==> src/rtl/store_exec_unit_pkg.sv <==
// store_exec_unit_pkg
// Shared definitions for the store execution unit slice: the store opcode
// encoding used by the reservation station, the operand and tag widths, and
// the state encoding of the unit's controller.
// Ports: none (package).
package store_exec_unit_pkg;

  localparam int OP_W   = 5;
  localparam int TAG_W  = 5;
  localparam int DATA_W = 32;

  localparam logic [OP_W-1:0] OP_SW = 5'd1;
  localparam logic [OP_W-1:0] OP_SH = 5'd2;
  localparam logic [OP_W-1:0] OP_SB = 5'd3;

  typedef enum logic [1:0] {
    IDLE = 2'd0,
    REQ  = 2'd1,
    DONE = 2'd2
  } state_t;

endpackage

==> src/rtl/store_exec_unit_if.sv <==
// store_exec_unit_if
// Bundles the store-station issue handshake, the data-memory write port and
// the completion report of the store execution unit.
//   master : station / memory / retire side (drives issue fields, memReady)
//   slave  : the store execution unit itself
// Signals:
//   OutEn, opIn, dataIn1, dataIn2, labelIn : issued store from the station
//   EXEable                                : unit can accept a store
//   memReq, memAddr, memWdata, memBe       : memory write request and payload
//   memReady                               : memory accepts the write
//   doneEn, doneLabel, doneErr             : completion pulse, tag, error flag
interface store_exec_unit_if;
  import store_exec_unit_pkg::*;

  logic              OutEn;
  logic [OP_W-1:0]   opIn;
  logic [DATA_W-1:0] dataIn1;
  logic [DATA_W-1:0] dataIn2;
  logic [TAG_W-1:0]  labelIn;
  logic              EXEable;
  logic              memReq;
  logic [DATA_W-1:0] memAddr;
  logic [DATA_W-1:0] memWdata;
  logic [3:0]        memBe;
  logic              memReady;
  logic              doneEn;
  logic [TAG_W-1:0]  doneLabel;
  logic              doneErr;

  modport master (
    output OutEn, opIn, dataIn1, dataIn2, labelIn, memReady,
    input  EXEable, memReq, memAddr, memWdata, memBe,
           doneEn, doneLabel, doneErr
  );

  modport slave (
    input  OutEn, opIn, dataIn1, dataIn2, labelIn, memReady,
    output EXEable, memReq, memAddr, memWdata, memBe,
           doneEn, doneLabel, doneErr
  );

endinterface

==> src/rtl/store_exec_unit_lane_align.sv <==
// store_lane_align
// Purely combinational lane steering for a single store. Maps the opcode,
// the low two address bits and the raw store data onto the byte enables and
// the replicated write data of a 32-bit word-addressed memory port.
// Ports:
//   op         in  store opcode (OP_SW / OP_SH / OP_SB)
//   addrLo     in  byte offset within the word
//   data       in  raw store data
//   be         out byte enables
//   wdata      out lane-replicated write data
//   misaligned out store cannot be issued (bad alignment or unknown opcode)
module store_lane_align
  import store_exec_unit_pkg::*;
(
  input  logic [OP_W-1:0]   op,
  input  logic [1:0]        addrLo,
  input  logic [DATA_W-1:0] data,
  output logic [3:0]        be,
  output logic [DATA_W-1:0] wdata,
  output logic              misaligned
);

  // Narrow stores replicate their data across all lanes so the memory only
  // needs the byte enables to pick the right bytes. An unknown opcode is
  // folded into misaligned because both lead to the same error completion.
  always_comb begin
    be         = 4'b0000;
    wdata      = data;
    misaligned = 1'b0;
    case (op)
      OP_SW: begin
        be         = 4'b1111;
        wdata      = data;
        misaligned = (addrLo != 2'b00);
      end
      OP_SH: begin
        be         = addrLo[1] ? 4'b1100 : 4'b0011;
        wdata      = {2{data[15:0]}};
        misaligned = addrLo[0];
      end
      OP_SB: begin
        be    = 4'b0001 << addrLo;
        wdata = {4{data[7:0]}};
      end
      default: begin
        misaligned = 1'b1;
      end
    endcase
  end

endmodule

==> src/rtl/store_exec_unit.sv <==
// store_exec_unit
// Consumer end of the store reservation station. Accepts one issued store
// per handshake, drives it onto a single-port data-memory write interface,
// waits for memReady with a bounded timeout and reports completion (tag plus
// error flag) for retirement. All interface outputs are registered.
// Parameters:
//   TIMEOUT : cycles spent in REQ without memReady before the store aborts
//   CNT_W   : width of the timeout counter (must hold TIMEOUT)
// Ports:
//   clk, rst_n : clock (rising edge), asynchronous active-low reset
//   bus        : store_exec_unit_if.slave (issue, memory write, completion)
//   storeCnt   : completed-without-error count (STORE_EXEC_STATS_EN only)
//   errCnt     : completed-with-error count    (STORE_EXEC_STATS_EN only)
// Optional feature macro: STORE_EXEC_STATS_EN
module store_exec_unit
  import store_exec_unit_pkg::*;
#(
  parameter int TIMEOUT = 16,
  parameter int CNT_W   = 5
) (
  input  logic                  clk,
  input  logic                  rst_n,
  store_exec_unit_if.slave      bus
`ifdef STORE_EXEC_STATS_EN
  ,
  output logic [15:0]           storeCnt,
  output logic [15:0]           errCnt
`endif
);

  state_t            state, stateNext;
  logic [CNT_W-1:0]  cnt, cntNext;
  logic              exeQ, exeNext;
  logic              reqQ, reqNext;
  logic [DATA_W-1:0] addrQ, addrNext;
  logic [DATA_W-1:0] wdataQ, wdataNext;
  logic [3:0]        beQ, beNext;
  logic              doneEnQ, doneEnNext;
  logic [TAG_W-1:0]  labelQ, labelNext;
  logic              errQ, errNext;

  logic [3:0]        laneBe;
  logic [DATA_W-1:0] laneWdata;
  logic              laneBad;

  store_lane_align uAlign (
    .op         (bus.opIn),
    .addrLo     (bus.dataIn1[1:0]),
    .data       (bus.dataIn2),
    .be         (laneBe),
    .wdata      (laneWdata),
    .misaligned (laneBad)
  );

  // Next-state and next-output logic. Every output is computed here one
  // cycle ahead so the register stage below keeps them glitch-free. Bad
  // stores skip REQ entirely and complete with an error on the next cycle.
  always_comb begin
    stateNext  = state;
    cntNext    = cnt;
    exeNext    = exeQ;
    reqNext    = reqQ;
    addrNext   = addrQ;
    wdataNext  = wdataQ;
    beNext     = beQ;
    doneEnNext = 1'b0;
    labelNext  = labelQ;
    errNext    = errQ;
    case (state)
      IDLE: begin
        exeNext = 1'b1;
        if (bus.OutEn && exeQ) begin
          labelNext = bus.labelIn;
          exeNext   = 1'b0;
          cntNext   = '0;
          if (laneBad) begin
            stateNext  = DONE;
            doneEnNext = 1'b1;
            errNext    = 1'b1;
          end else begin
            stateNext = REQ;
            reqNext   = 1'b1;
            addrNext  = {bus.dataIn1[31:2], 2'b00};
            wdataNext = laneWdata;
            beNext    = laneBe;
          end
        end
      end
      REQ: begin
        // memReady is checked first so it wins on the timeout edge.
        if (bus.memReady) begin
          stateNext  = DONE;
          reqNext    = 1'b0;
          doneEnNext = 1'b1;
          errNext    = 1'b0;
        end else if (cnt == CNT_W'(TIMEOUT - 1)) begin
          stateNext  = DONE;
          reqNext    = 1'b0;
          doneEnNext = 1'b1;
          errNext    = 1'b1;
        end else begin
          cntNext = cnt + 1'b1;
        end
      end
      DONE: begin
        stateNext = IDLE;
        exeNext   = 1'b1;
        cntNext   = '0;
      end
      default: begin
        stateNext = IDLE;
        exeNext   = 1'b1;
        reqNext   = 1'b0;
        cntNext   = '0;
      end
    endcase
  end

  // State and output registers. Reset drops memReq at once, which is what
  // abandons an in-flight store without ever raising doneEn for it.
  always_ff @(posedge clk or negedge rst_n) begin
    if (!rst_n) begin
      state   <= IDLE;
      cnt     <= '0;
      exeQ    <= 1'b1;
      reqQ    <= 1'b0;
      addrQ   <= '0;
      wdataQ  <= '0;
      beQ     <= 4'b0000;
      doneEnQ <= 1'b0;
      labelQ  <= '0;
      errQ    <= 1'b0;
    end else begin
      state   <= stateNext;
      cnt     <= cntNext;
      exeQ    <= exeNext;
      reqQ    <= reqNext;
      addrQ   <= addrNext;
      wdataQ  <= wdataNext;
      beQ     <= beNext;
      doneEnQ <= doneEnNext;
      labelQ  <= labelNext;
      errQ    <= errNext;
    end
  end

  assign bus.EXEable   = exeQ;
  assign bus.memReq    = reqQ;
  assign bus.memAddr   = addrQ;
  assign bus.memWdata  = wdataQ;
  assign bus.memBe     = beQ;
  assign bus.doneEn    = doneEnQ;
  assign bus.doneLabel = labelQ;
  assign bus.doneErr   = errQ;

`ifdef STORE_EXEC_STATS_EN
  // Completion statistics, split by error flag. Both simply wrap.
  always_ff @(posedge clk or negedge rst_n) begin
    if (!rst_n) begin
      storeCnt <= 16'h0000;
      errCnt   <= 16'h0000;
    end else if (doneEnQ) begin
      if (errQ) begin
        errCnt <= errCnt + 16'h0001;
      end else begin
        storeCnt <= storeCnt + 16'h0001;
      end
    end
  end
`endif

endmodule
==> src/flat_wrapper.sv <==
// flat-port wrapper written by rule: the top's interface ports become plain ports
module store_exec_unit_flat import store_exec_unit_pkg::*;
#(
  parameter int TIMEOUT = 16,
  parameter int CNT_W   = 5
)
  (clk, rst_n, bus_OutEn, bus_opIn, bus_dataIn1, bus_dataIn2, bus_labelIn, bus_memReady, bus_EXEable, bus_memReq, bus_memAddr, bus_memWdata, bus_memBe, bus_doneEn, bus_doneLabel, bus_doneErr);
  store_exec_unit_if bus_i ();
  input  logic clk;
  input  logic rst_n;
  input wire logic [$bits(bus_i.OutEn)-1:0] bus_OutEn;
  input wire logic [$bits(bus_i.opIn)-1:0] bus_opIn;
  input wire logic [$bits(bus_i.dataIn1)-1:0] bus_dataIn1;
  input wire logic [$bits(bus_i.dataIn2)-1:0] bus_dataIn2;
  input wire logic [$bits(bus_i.labelIn)-1:0] bus_labelIn;
  input wire logic [$bits(bus_i.memReady)-1:0] bus_memReady;
  output wire logic [$bits(bus_i.EXEable)-1:0] bus_EXEable;
  output wire logic [$bits(bus_i.memReq)-1:0] bus_memReq;
  output wire logic [$bits(bus_i.memAddr)-1:0] bus_memAddr;
  output wire logic [$bits(bus_i.memWdata)-1:0] bus_memWdata;
  output wire logic [$bits(bus_i.memBe)-1:0] bus_memBe;
  output wire logic [$bits(bus_i.doneEn)-1:0] bus_doneEn;
  output wire logic [$bits(bus_i.doneLabel)-1:0] bus_doneLabel;
  output wire logic [$bits(bus_i.doneErr)-1:0] bus_doneErr;
  assign bus_i.OutEn = bus_OutEn;
  assign bus_i.opIn = bus_opIn;
  assign bus_i.dataIn1 = bus_dataIn1;
  assign bus_i.dataIn2 = bus_dataIn2;
  assign bus_i.labelIn = bus_labelIn;
  assign bus_i.memReady = bus_memReady;
  assign bus_EXEable = bus_i.EXEable;
  assign bus_memReq = bus_i.memReq;
  assign bus_memAddr = bus_i.memAddr;
  assign bus_memWdata = bus_i.memWdata;
  assign bus_memBe = bus_i.memBe;
  assign bus_doneEn = bus_i.doneEn;
  assign bus_doneLabel = bus_i.doneLabel;
  assign bus_doneErr = bus_i.doneErr;
  store_exec_unit #(.TIMEOUT(TIMEOUT), .CNT_W(CNT_W)) u_core (.clk(clk), .rst_n(rst_n), .bus(bus_i));
endmodule
==> config.mk <==
export PLATFORM = ihp-sg13g2
export DESIGN_NAME = store_exec_unit_flat
export DESIGN_NICKNAME = d
export VERILOG_FILES = /design/src/rtl/store_exec_unit_pkg.sv /design/src/rtl/store_exec_unit_if.sv /design/src/rtl/store_exec_unit_lane_align.sv /design/src/rtl/store_exec_unit.sv /design/src/flat_wrapper.sv
export SDC_FILE = /design/constraint.sdc
export NUM_CORES = 1
export LEC_CHECK = 0
export BUFFER_PORTS_ARGS = -buffer_cell sg13g2_buf_4
export CAP_MARGIN = 20
export CORE_MARGIN = 22
export CORE_UTILIZATION = 41
export DETAILED_ROUTE_END_ITERATION = 8
export PLACE_DENSITY = 0.72
export SLEW_MARGIN = 20
export SYNTH_ARGS = -nofsm -noshare
export SYNTH_HDL_FRONTEND = slang
export SYNTH_SLANG_ARGS = --single-unit
==> constraint.sdc <==
create_clock -name clk -period 1.4 [get_ports clk]
set_input_delay 0.07 -clock clk [delete_from_list [all_inputs] [get_ports clk]]
set_output_delay 0.07 -clock clk [all_outputs]
set_load 0.05 [all_outputs]
* Yosys cells after proc, flatten, opt, wreduce, memory -nomap -nowiden
Cells that the tools add are included.
** Operators by class
- Bitwise operators :: 2
- Shifts and indexed selects :: 1
- Mux-type cells :: 30
- Reductions and logical operators :: 10
- $add $sub $neg :: 1
- Eq/ne operators :: 12
** Operators with widths (number)
- one-hot mux 32 bit (2 select lines) :: 1
- two-way mux 5 bit :: 3
- two-way mux 1 bit :: 13
- one-hot mux 4 bit (3 select lines) :: 1
- == test 5 x 2 -> 1 bit, second input constant :: 2
- one-hot mux 5 bit (2 select lines) :: 1
- two-way mux 2 bit :: 4
- AND reduction 4 bit :: 2
- inequality test 2 bit, second input constant :: 3
- one-hot mux 1 bit (2 select lines) :: 3
- one-hot mux 1 bit (3 select lines) :: 2
- AND reduction 3 bit :: 2
- adder 5 x 1 -> 5 bit, second input constant :: 1
- == test 5 x 1 -> 1 bit, second input constant :: 1
- == test 5 x 4 -> 1 bit, second input constant :: 1
- two-way mux 4 bit :: 1
- inequality test 2 x 1 -> 1 bit, second input constant :: 2
- one-hot mux 2 bit (2 select lines) :: 1
- AND reduction 2 bit :: 2
- nonzero test 2 bit :: 2
- left shift 1 x 2 -> 4 bit, first input constant :: 1
- inequality test 3 x 2 -> 1 bit, second input constant :: 1
- == test 2 x 1 -> 1 bit, second input constant :: 1
- == test 2 bit, second input constant :: 1
- other kinds (3) :: 4
** Storage, ports and cells
- Output and inout port bits :: 77
- Bits of input ports :: 78
- Bits in registers :: 82
- Logic and storage cells :: 66

* Depth between registers and ports, before layout
Gate-level depths: netlist of run 1.
- Depth after elaboration :: 5
- Gate-level depth with buffers :: 6
- Gate-level depth less buffers :: 4

* Modules after synthesis
Synthesis of run 1 repeated with hierarchy kept, for this count alone.
** Second synthesis, totals
- Cell total of the unflattened synthesis :: 272
- Area total of the unflattened synthesis :: 6876.6 um^2
** By module, submodules not included
- store_exec_unit :: instances 1, area each 6016.6 um^2, seq. area each 4017.1 um^2, cells an instance 210
- store_lane_align :: instances 1, area each 860.0 um^2, seq. area each 0.0 um^2, cells an instance 62

* Worst setup path after synthesis of run 1
Ideal clock, no wire load.
- Path type :: flip-flop to flip-flop
- From :: reg u_core.state[0]
- To :: reg u_core.addrQ[10] (netlist: u_core.bus.memAddr[10])
- Library setup time :: 0.123 ns
- Cell stages (with the launch flop) :: 7
- Path slack :: 0.338 ns
- Data required time :: 1.277 ns
- Data arrival time :: 0.939 ns
- Buffers on the path :: 2
- Period minus slack after synthesis :: 1.062 ns
- Cell sequence :: dfrbpq_1 > nor2_2 > nand3_1 > a21oi_2 > buf_8 > buf_16 > mux2_1
** On the way
- Word-level cells in the longest chain between the ends :: 2
** Ends and longest elaborated chain
- start: declaration :: line store_exec_unit.sv:31 : state_t state, stateNext;
- start signal: assignment :: line store_exec_unit.sv:134 : state <= stateNext;
- logical NOT 2 bit :: line store_exec_unit.sv:69 : case (state)
- AND reduction 3 bit (no line)
- end signal: assignment :: line store_exec_unit.sv:138 : addrQ <= addrNext;
- end: declaration :: line store_exec_unit.sv:35 : logic [DATA_W-1:0] addrQ, addrNext;
No other way between the ends.
A chain may end at the register's enable or synchronous reset.

* Worst setup path after layout of run 1
- From :: reg u_core.state[0]
- To :: reg u_core.addrQ[8] (netlist: u_core.bus.memAddr[8])
Same word-level chain as after synthesis.

==> metrics.md, run 1 <==
| Metric | Value |
|---|---|
| Register area share after synthesis | `0.5933` |
| P&R area growth vs syn | `50.30%` |
| Post-route cell area | `10180 um2` |
| Cell taking the most area after synthesis | `dfrbpq_1` |
| Status | `finished with violations` |
| Layout Nets | `579` |
| Clock Latency Late Sink | `0.33 ns` |
| Crit-path cells | `nor2_2 -> nand3_1 -> a21oi_2 -> buf_8 -> buf_1 -> mux2_1` |
| Yosys warns | `1` |
| Vias in the first global route | `3186` |
| Drt first pass iters | `4` |
| Setup CP Type | `flop to flop` |
| Most used flip-flop cell after synthesis | `dfrbpq_1` |
| Setup Buffers After CTS | `0` |
| Crit path capture type | `flop` |
| Final Max Tran Viols | `0` |
| Most numerous cell in the Yosys netlist | `mux2_1` |
| Critical path peak fanout | `8` |
| GRT overflow | `0` |
| Synthesized instance count | `267` |
| GPL Wtd Cong | `0.5603` |
| WL final | `16.03 mm` |
| Layout cell share with drive strength beyond 1 | `0.3587` |
| Tcrit/Tclk final | `0.8600` |
| Worst endpoint required time | `1.61 ns` |
| Power Total | `8.132 mW` |
| Cell Area, Placed | `8974 um2` |
| Reg2reg start | `u_core.state[0]$_DFFE_PN0P_` |
| P_leak | `464.7 nW` |
| Critical-path top delay cell | `mux2_1` |
| # IOs | `155` |
| Hold slack final | `0.02823 ns` |
| Hold Buf Count CTS | `45` |
| Worst slew pin tran | `0.2814 ns` |
| Reg2reg setup slack | `0.20 ns` |
| Max IR drop VDD | `7027 uV` |
| Post_cts resized | `0` |
| Critical path destination | `u_core.bus.memAddr[8]$_DFFE_PN0P_` |
| Dpl hpwl | `12.51 mm` |
| Buffers on Ports | `152` |
| Max_cap viols | `0` |
| RSZ-0062 raised after global routing | `no` |
| TritonCTS Buffers | `17` |
| GRT Overall Usage | `0.07453` |
| Startpoint types | `flop` |
| Dpl cells | `437` |
| Worst relative slew slack | `0.8878` |
| Final worst slack | `0.1960 ns` |
| Worst path bufs/invs | `2` |
| Post-route DRC | `0` |
| Antenna Nets Post-Route | `0` |
| Pins over their fanout limit | `1` |
| Synth area leaders | `dfrbpq_1 (59%), mux2_1 (28%), buf_8 (2.1%), o21ai_1 (1.7%), buf_16 (1.3%)` |
| Ant diodes | `0` |
| Clk sinks | `82` |
| RR Endpoint | `u_core.bus.memAddr[8]$_DFFE_PN0P_` |
| Final setup fails | `0` |
| Top cell type's share of synthesized area | `0.5933` |
| DR vias | `2771` |
| Pre-CTS WS | `0.1428 ns` |
| Worst path arrival time | `1.41 ns` |
| Row count | `33` |
| Syn avg cell area | `25.36 um2` |
| FF-to-FF path depth | `6` |
| Seq cells post-synth | `82` |
| Hold Fails Final Rpt | `0` |
| Hold Crit Class | `primary input to flop` |
| H-tree depth | `4` |
| Drt wl/cell | `31.25 um` |
| Clock Skews | `0.005177 ns` |
| Clock Tree Root | `buf_4` |
| CTS tree | `done` |
| Non-filler instance count after layout | `513` |
| Starting Density | `0.4236` |
| Crit path from | `u_core.state[0]$_DFFE_PN0P_` |
| Top cells by count, synth | `mux2_1 (103), dfrbpq_1 (82), o21ai_1 (13), nand2_1 (10), nor2_1 (10)` |
| Failing checks | `max-fanout violations` |
| Fill cell count | `744` |
| First-pass GRT wire length | `23.88 mm` |
| Core area | `15990 um2` |
| Die H | `172.5 um` |
| Largest net degree at the start of global routing | `17` |
| Max incr delay on CP | `0.22 ns` |
| # Taps | `0` |
| Cell family with the largest share of critical-path delay | `buffers and inverters` |
| Levels on crit path | `6` |
| Mapped cell area | `6771 um2` |
| Worst-case clock buffer depth | `2` |
| TNS Setup | `0 ns` |
| Initial antenna violation count | `0` |
| F_max | `830.6 MHz` |
| Die Wd | `172.5 um` |
| Power density cells | `799.1 nW/um2` |
| DR iter-0 viols | `112` |
| Tmin final | `1.204 ns` |
| Yosys cell types | `28` |
| Die area | `29760 um2` |
| Via/cell ratio | `5.402` |
| Clock slew at reported path FFs | `0.04 ns` |
| Final core occ | `0.6366` |
power breakdown:
part | switching, mW | total (mW) | internal (mW)
Clock | 0.620 | 1.51 | 0.890
Combinational | 1.37 | 2.42 | 1.05
Sequential | 0.227 | 4.20 | 3.97
Total | 2.21 | 8.13 | 5.92
state kept, by name (all words and copies together) (netlist names):
signal,count
u_core.bus.memWdata,32
u_core.bus.memAddr,30
u_core.bus.doneLabel,5
u_core.cnt,5
u_core.bus.memBe,4
u_core.state,2
u_core.bus.EXEable,1
u_core.bus.doneEn,1
u_core.bus.doneErr,1
u_core.bus.memReq,1
cell type report:
type | instances | area, um2 | share of cell area
clock inverter | 14 | 76.20 | 0.007488
sequential | 82 | 4017 | 0.3947
tie | 2 | 14.52 | 0.001426
timing repair buffer | 227 | 3201 | 0.3145
clock buffer | 17 | 391.9 | 0.03851
inverter | 5 | 27.22 | 0.002674
multi-input combinational | 166 | 2449 | 0.2407
cell families (layout without fill, tap and decap cells):
| family | count (synthesis) | in the layout | synth area share |
|---|---|---|---|
| multiplexers | 103 | 103 | 0.2760 |
| buffers and inverters | 18 | 263 | 0.04394 |
| flip-flops | 82 | 82 | 0.5933 |
| other | 1 | 2 | 0.001072 |
| AO/OA/AOI/OAI | 21 | 21 | 0.03080 |
| AND/OR/NAND/NOR | 42 | 42 | 0.05493 |
per-layer routing:
metal,wire length (um),up-vias,track usage,part of all wire
Metal1,-,1494,-,-
Metal5,0,-,0,0
Metal3,7404,22,0.1224,0.46
Metal2,8394,1255,0.1803,0.52
Metal4,231,0,0.002188,0.014
layout by cell type (no fill, tap or decap), types with 2 or more instances in the layout:
cell	count
buf_4	155
mux2_1	103
dfrbpq_1	82
dlygate4sd3_1	45
buf_1	21
inv_1	19
buf_8	17
o21ai_1	13
nand2_1	10
nor2_1	10
buf_2	6
nand2b_1	3
a21oi_1	3
nor2b_1	3
nand3_1	3
and2_1	3
nor4_1	3
a22oi_1	2
tielo	2
worst min-delay path by stage:
stage                                           to  cells past startpoint             from  slack, ns
3_3_place_gp     u_core.bus.memAddr[7]$_DFFE_PN0P_                      2   bus_dataIn1[7]       0.27
3_5_place_dp    u_core.bus.memAddr[28]$_DFFE_PN0P_                      2  bus_dataIn1[28]       0.26
5_1_grt        u_core.bus.memWdata[29]$_DFFE_PN0P_                      3  bus_dataIn2[29]       0.01
6_report       u_core.bus.memWdata[26]$_DFFE_PN0P_                      3  bus_dataIn2[26]       0.03
4_1_cts        u_core.bus.memWdata[26]$_DFFE_PN0P_                      3  bus_dataIn2[26]       0.02
2_1_floorplan       u_core.bus.EXEable$_DFFE_PN1N_                      0            rst_n       0.17
worst reg2reg max path: stages, from the launching register on:
cell	delay, ns
dfrbpq_1	0.20
nor2_2	0.10
nand3_1	0.12
a21oi_2	0.13
buf_8	0.11
buf_1	0.20
mux2_1	0.22
No activity file was read; power rests on OpenSTA's default activity.
==> inputs of run 2 (changes only) <==
Settings changed: CORE_UTILIZATION 41 to 50, PLACE_DENSITY 0.72 to 0.77, SYNTH_HIERARCHICAL set to 1.
==> run 2 against run 1 <==
The flow still finishes with violations (max-fanout violations). Sequential share of layout area down 0.36 points. Clock skew is 0.0019 ns lower. Combinational power up 2%. Clock power is essentially flat. Clock-buffer cell count stayed put. Global-route usage up 1.4 points. Area after synthesis grew 1.6%. Power increased by 0.89%. Utilization grew 14 points. Worst setup slack worse by 0.063 ns. Critical path depth did not move. Maximum frequency is 5.0% lower. Critical path type unchanged. Critical endpoint is now u_core/bus.memAddr[10]$_DFFE_PN0P_. Largest cell class unchanged.
==> metrics.md, run 2 <==
| Metric | Value |
|---|---|
| DR iter-0 viols | `136` |
| Dpl cells | `443` |
| Yosys cell types | `28` |
| Final setup fails | `0` |
| Post-route cell area | `10270 um2` |
| Antenna Nets Post-Route | `0` |
| Via/cell ratio | `5.642` |
| Worst path arrival time | `1.49 ns` |
| Worst-case clock buffer depth | `2` |
| Layout Nets | `585` |
| Area occupied by registers | `4017 um2` |
| TNS Setup | `0 ns` |
| Clock Latency Late Sink | `0.34 ns` |
| Top cell type's share of synthesized area | `0.5842` |
| Die H | `161.3 um` |
| Startpoint types | `flop` |
| Most numerous cell in the Yosys netlist | `mux2_1` |
| Worst relative slew slack | `0.8783` |
| Dpl hpwl | `12.76 mm` |
| Largest family of logic cells by synthesized area | `multiplexers` |
| Setup Buffers After CTS | `0` |
| Crit-path cells | `nand2b_2 -> or3_1 -> nor2_2 -> buf_2 -> buf_2 -> mux2_1` |
| Synth area leaders | `dfrbpq_1 (58%), mux2_1 (23%), mux2_2 (4.1%), buf_8 (2.1%), buf_16 (1.3%)` |
| Status | `finished with violations` |
| TritonCTS Buffers | `17` |
| DR vias | `2928` |
| Most used flip-flop cell after synthesis | `dfrbpq_1` |
| Worst endpoint required time | `1.62 ns` |
| Critical path peak fanout | `8` |
| Simple-Gate Fraction of Synth Area | `0.05884` |
| Failing checks | `max-fanout violations` |
| Most frequent cells in the layout | `buf_4 (153), mux2_1 (89), dfrbpq_1 (82)` |
| GRT Overall Usage | `0.08846` |
| Max_cap viols | `0` |
| Clk sinks | `82` |
| Hold Fails Final Rpt | `0` |
| Die Wd | `161.3 um` |
| Worst path bufs/invs | `2` |
| P&R area growth vs syn | `49.34%` |
| Cell Area, Placed | `9067 um2` |
| H-tree depth | `4` |
| Largest net degree at the start of global routing | `17` |
| Top cells by count, synth | `mux2_1 (89), dfrbpq_1 (82), mux2_2 (14), buf_1 (12), a21oi_1 (9)` |
| Clock Tree Root | `buf_4` |
| Power Total | `8.205 mW` |
| Mapped cell area | `6877 um2` |
| XOR/XNOR share of the synthesized area | `0` |
| Post_cts resized | `0` |
| Power density cells | `798.9 nW/um2` |
| Worst slew pin tran | `0.3051 ns` |
| Critical-path top delay cell | `mux2_1` |
| Drt first pass iters | `4` |
| Cell family with the largest share of critical-path delay | `simple AND/OR/NAND/NOR gates` |
| Initial antenna violation count | `0` |
| Compound-gate portion of the synthesized area | `0.02876` |
| Syn avg cell area | `25.28 um2` |
| Synthesized instance count | `272` |
| Max incr delay on CP | `0.20 ns` |
| Max IR drop VDD | `11170 uV` |
| Multi-input gate area | `2497 um2` |
| Tcrit/Tclk final | `0.9050` |
| Tmin final | `1.267 ns` |
| Mux cell area share after synthesis | `0.2755` |
| F_max | `789.3 MHz` |
| Cell mode on critical path | `buf_2` |
| Starting Density | `0.5178` |
| Vias in the first global route | `3215` |
| Row count | `30` |
| Final Max Tran Viols | `0` |
| Register area share after synthesis | `0.5842` |
| Pins over their fanout limit | `1` |
| Non-filler instance count after layout | `519` |
| Crit path capture type | `flop` |
| GRT overflow | `0` |
| P_leak | `297.7 nW` |
| Max reg flops | `32` |
| Core area | `13280 um2` |
| Seq cells post-synth | `82` |
| Hold Crit Class | `primary input to flop` |
| # Taps | `0` |
| Clock slew at reported path FFs | `0.04 ns` |
| Drt wl/cell | `32.00 um` |
| Yosys warns | `5` |
| Die area | `26010 um2` |
| Post-route DRC | `0` |
| CTS tree | `done` |
| First-pass GRT wire length | `24.92 mm` |
| # IOs | `155` |
| Cell taking the most area after synthesis | `dfrbpq_1` |
| Ant diodes | `0` |
| Buffers on Ports | `152` |
| WL final | `16.61 mm` |
| RSZ-0062 raised after global routing | `no` |
| Setup CP Type | `flop to flop` |
| Clock Skews | `0.003316 ns` |
| Layout cell share with drive strength beyond 1 | `0.3719` |
| Most common cell after layout, fill and taps aside | `buf_4` |
| Fill cell count | `497` |
| GPL Wtd Cong | `0.5869` |
==> run 2: cell types whose count changed after synthesis, moves of 6 or more <==
cell and change:
buf_1 +8, a21oi_1 +6, nand2_1 -6, o21ai_1 -6, mux2_2 +14, mux2_1 -14
==> run 2: timing repair <==
item / 4_1_cts / 5_1_grt
hold endpoints to repair: 46 / 0
hold buffers: 45 / 0
setup endpoints to repair: 0 / 0
==> run 2: final timing paths <==
kind	startpoint	endpoint	slack, ns	depth (start not counted)
setup / recovery	u_core/bus.EXEable$_DFFE_PN1N_	u_core/bus.memAddr[10]$_DFFE_PN0P_	0.13	6
hold / removal	bus_dataIn2[10]	u_core/bus.memWdata[10]$_DFFE_PN0P_	0.02	3
setup reg to reg	u_core/bus.EXEable$_DFFE_PN1N_	u_core/bus.memAddr[10]$_DFFE_PN0P_	0.13	6
hold reg to reg	u_core/cnt[4]$_DFFE_PN0P_	u_core/cnt[4]$_DFFE_PN0P_	0.30	2
max in group asynchronous	rst_n	u_core/bus.memWdata[23]$_DFFE_PN0P_	0.59	4
min in group asynchronous	rst_n	u_core/bus.doneErr$_DFFE_PN0P_	0.29	2
==> run 2: cells by family after synthesis <==
logic type,after synthesis
AO/OA/AOI/OAI,20
flip-flops,82
AND/OR/NAND/NOR,40
buffers and inverters,26
other,1
multiplexers,103
==> run 2: per-layer routing <==
| metal | part of all wire | vias to the layer above | GRT usage | wire length (um) |
|---|---|---|---|---|
| Metal5 | 0.00084 | - | 0 | 14 |
| Metal4 | 0.022 | 6 | 0.005105 | 369 |
| Metal3 | 0.40 | 57 | 0.1244 | 6723 |
| Metal2 | 0.57 | 1355 | 0.2387 | 9499 |
| Metal1 | - | 1510 | - | - |
==> run 2: worst reg2reg max path: cells and delay by family (launching register included) <==
kind	cells	stage delay, ns
buffers and inverters	2	0.34
flip-flops	1	0.18
multiplexers	1	0.20
AND/OR/NAND/NOR	3	0.44
==> run 2: power by group <==
group / switching (mW) / internal [mW] / total [mW]
sequential: 0.228 / 3.97 / 4.20
combinational: 1.40 / 1.07 / 2.47
clock: 0.641 / 0.892 / 1.53
total: 2.27 / 5.94 / 8.20
==> run 2: area by class of cell <==
type / instances / share of cell area
clock buffers: 17 / 0.03816
repair buffers: 236 / 0.3161
flip-flops and latches: 82 / 0.3912
clock inverters: 14 / 0.007420
inverters: 5 / 0.002650
multi-input cells: 163 / 0.2431
tie cells: 2 / 0.001413
==> run 2: through the flow <==
step	setup WS, ns	util	hold WS (ns)
after global routing	0.05777	0.7732	0.009792
after CTS	0.1324	0.7732	0.01531
after detailed placement	0.1501	0.6827	0.2377
final	0.1330	0.7732	0.02496
after floorplan	0.1904	-	0.1437
after global placement	0.1947	0.6827	0.2376
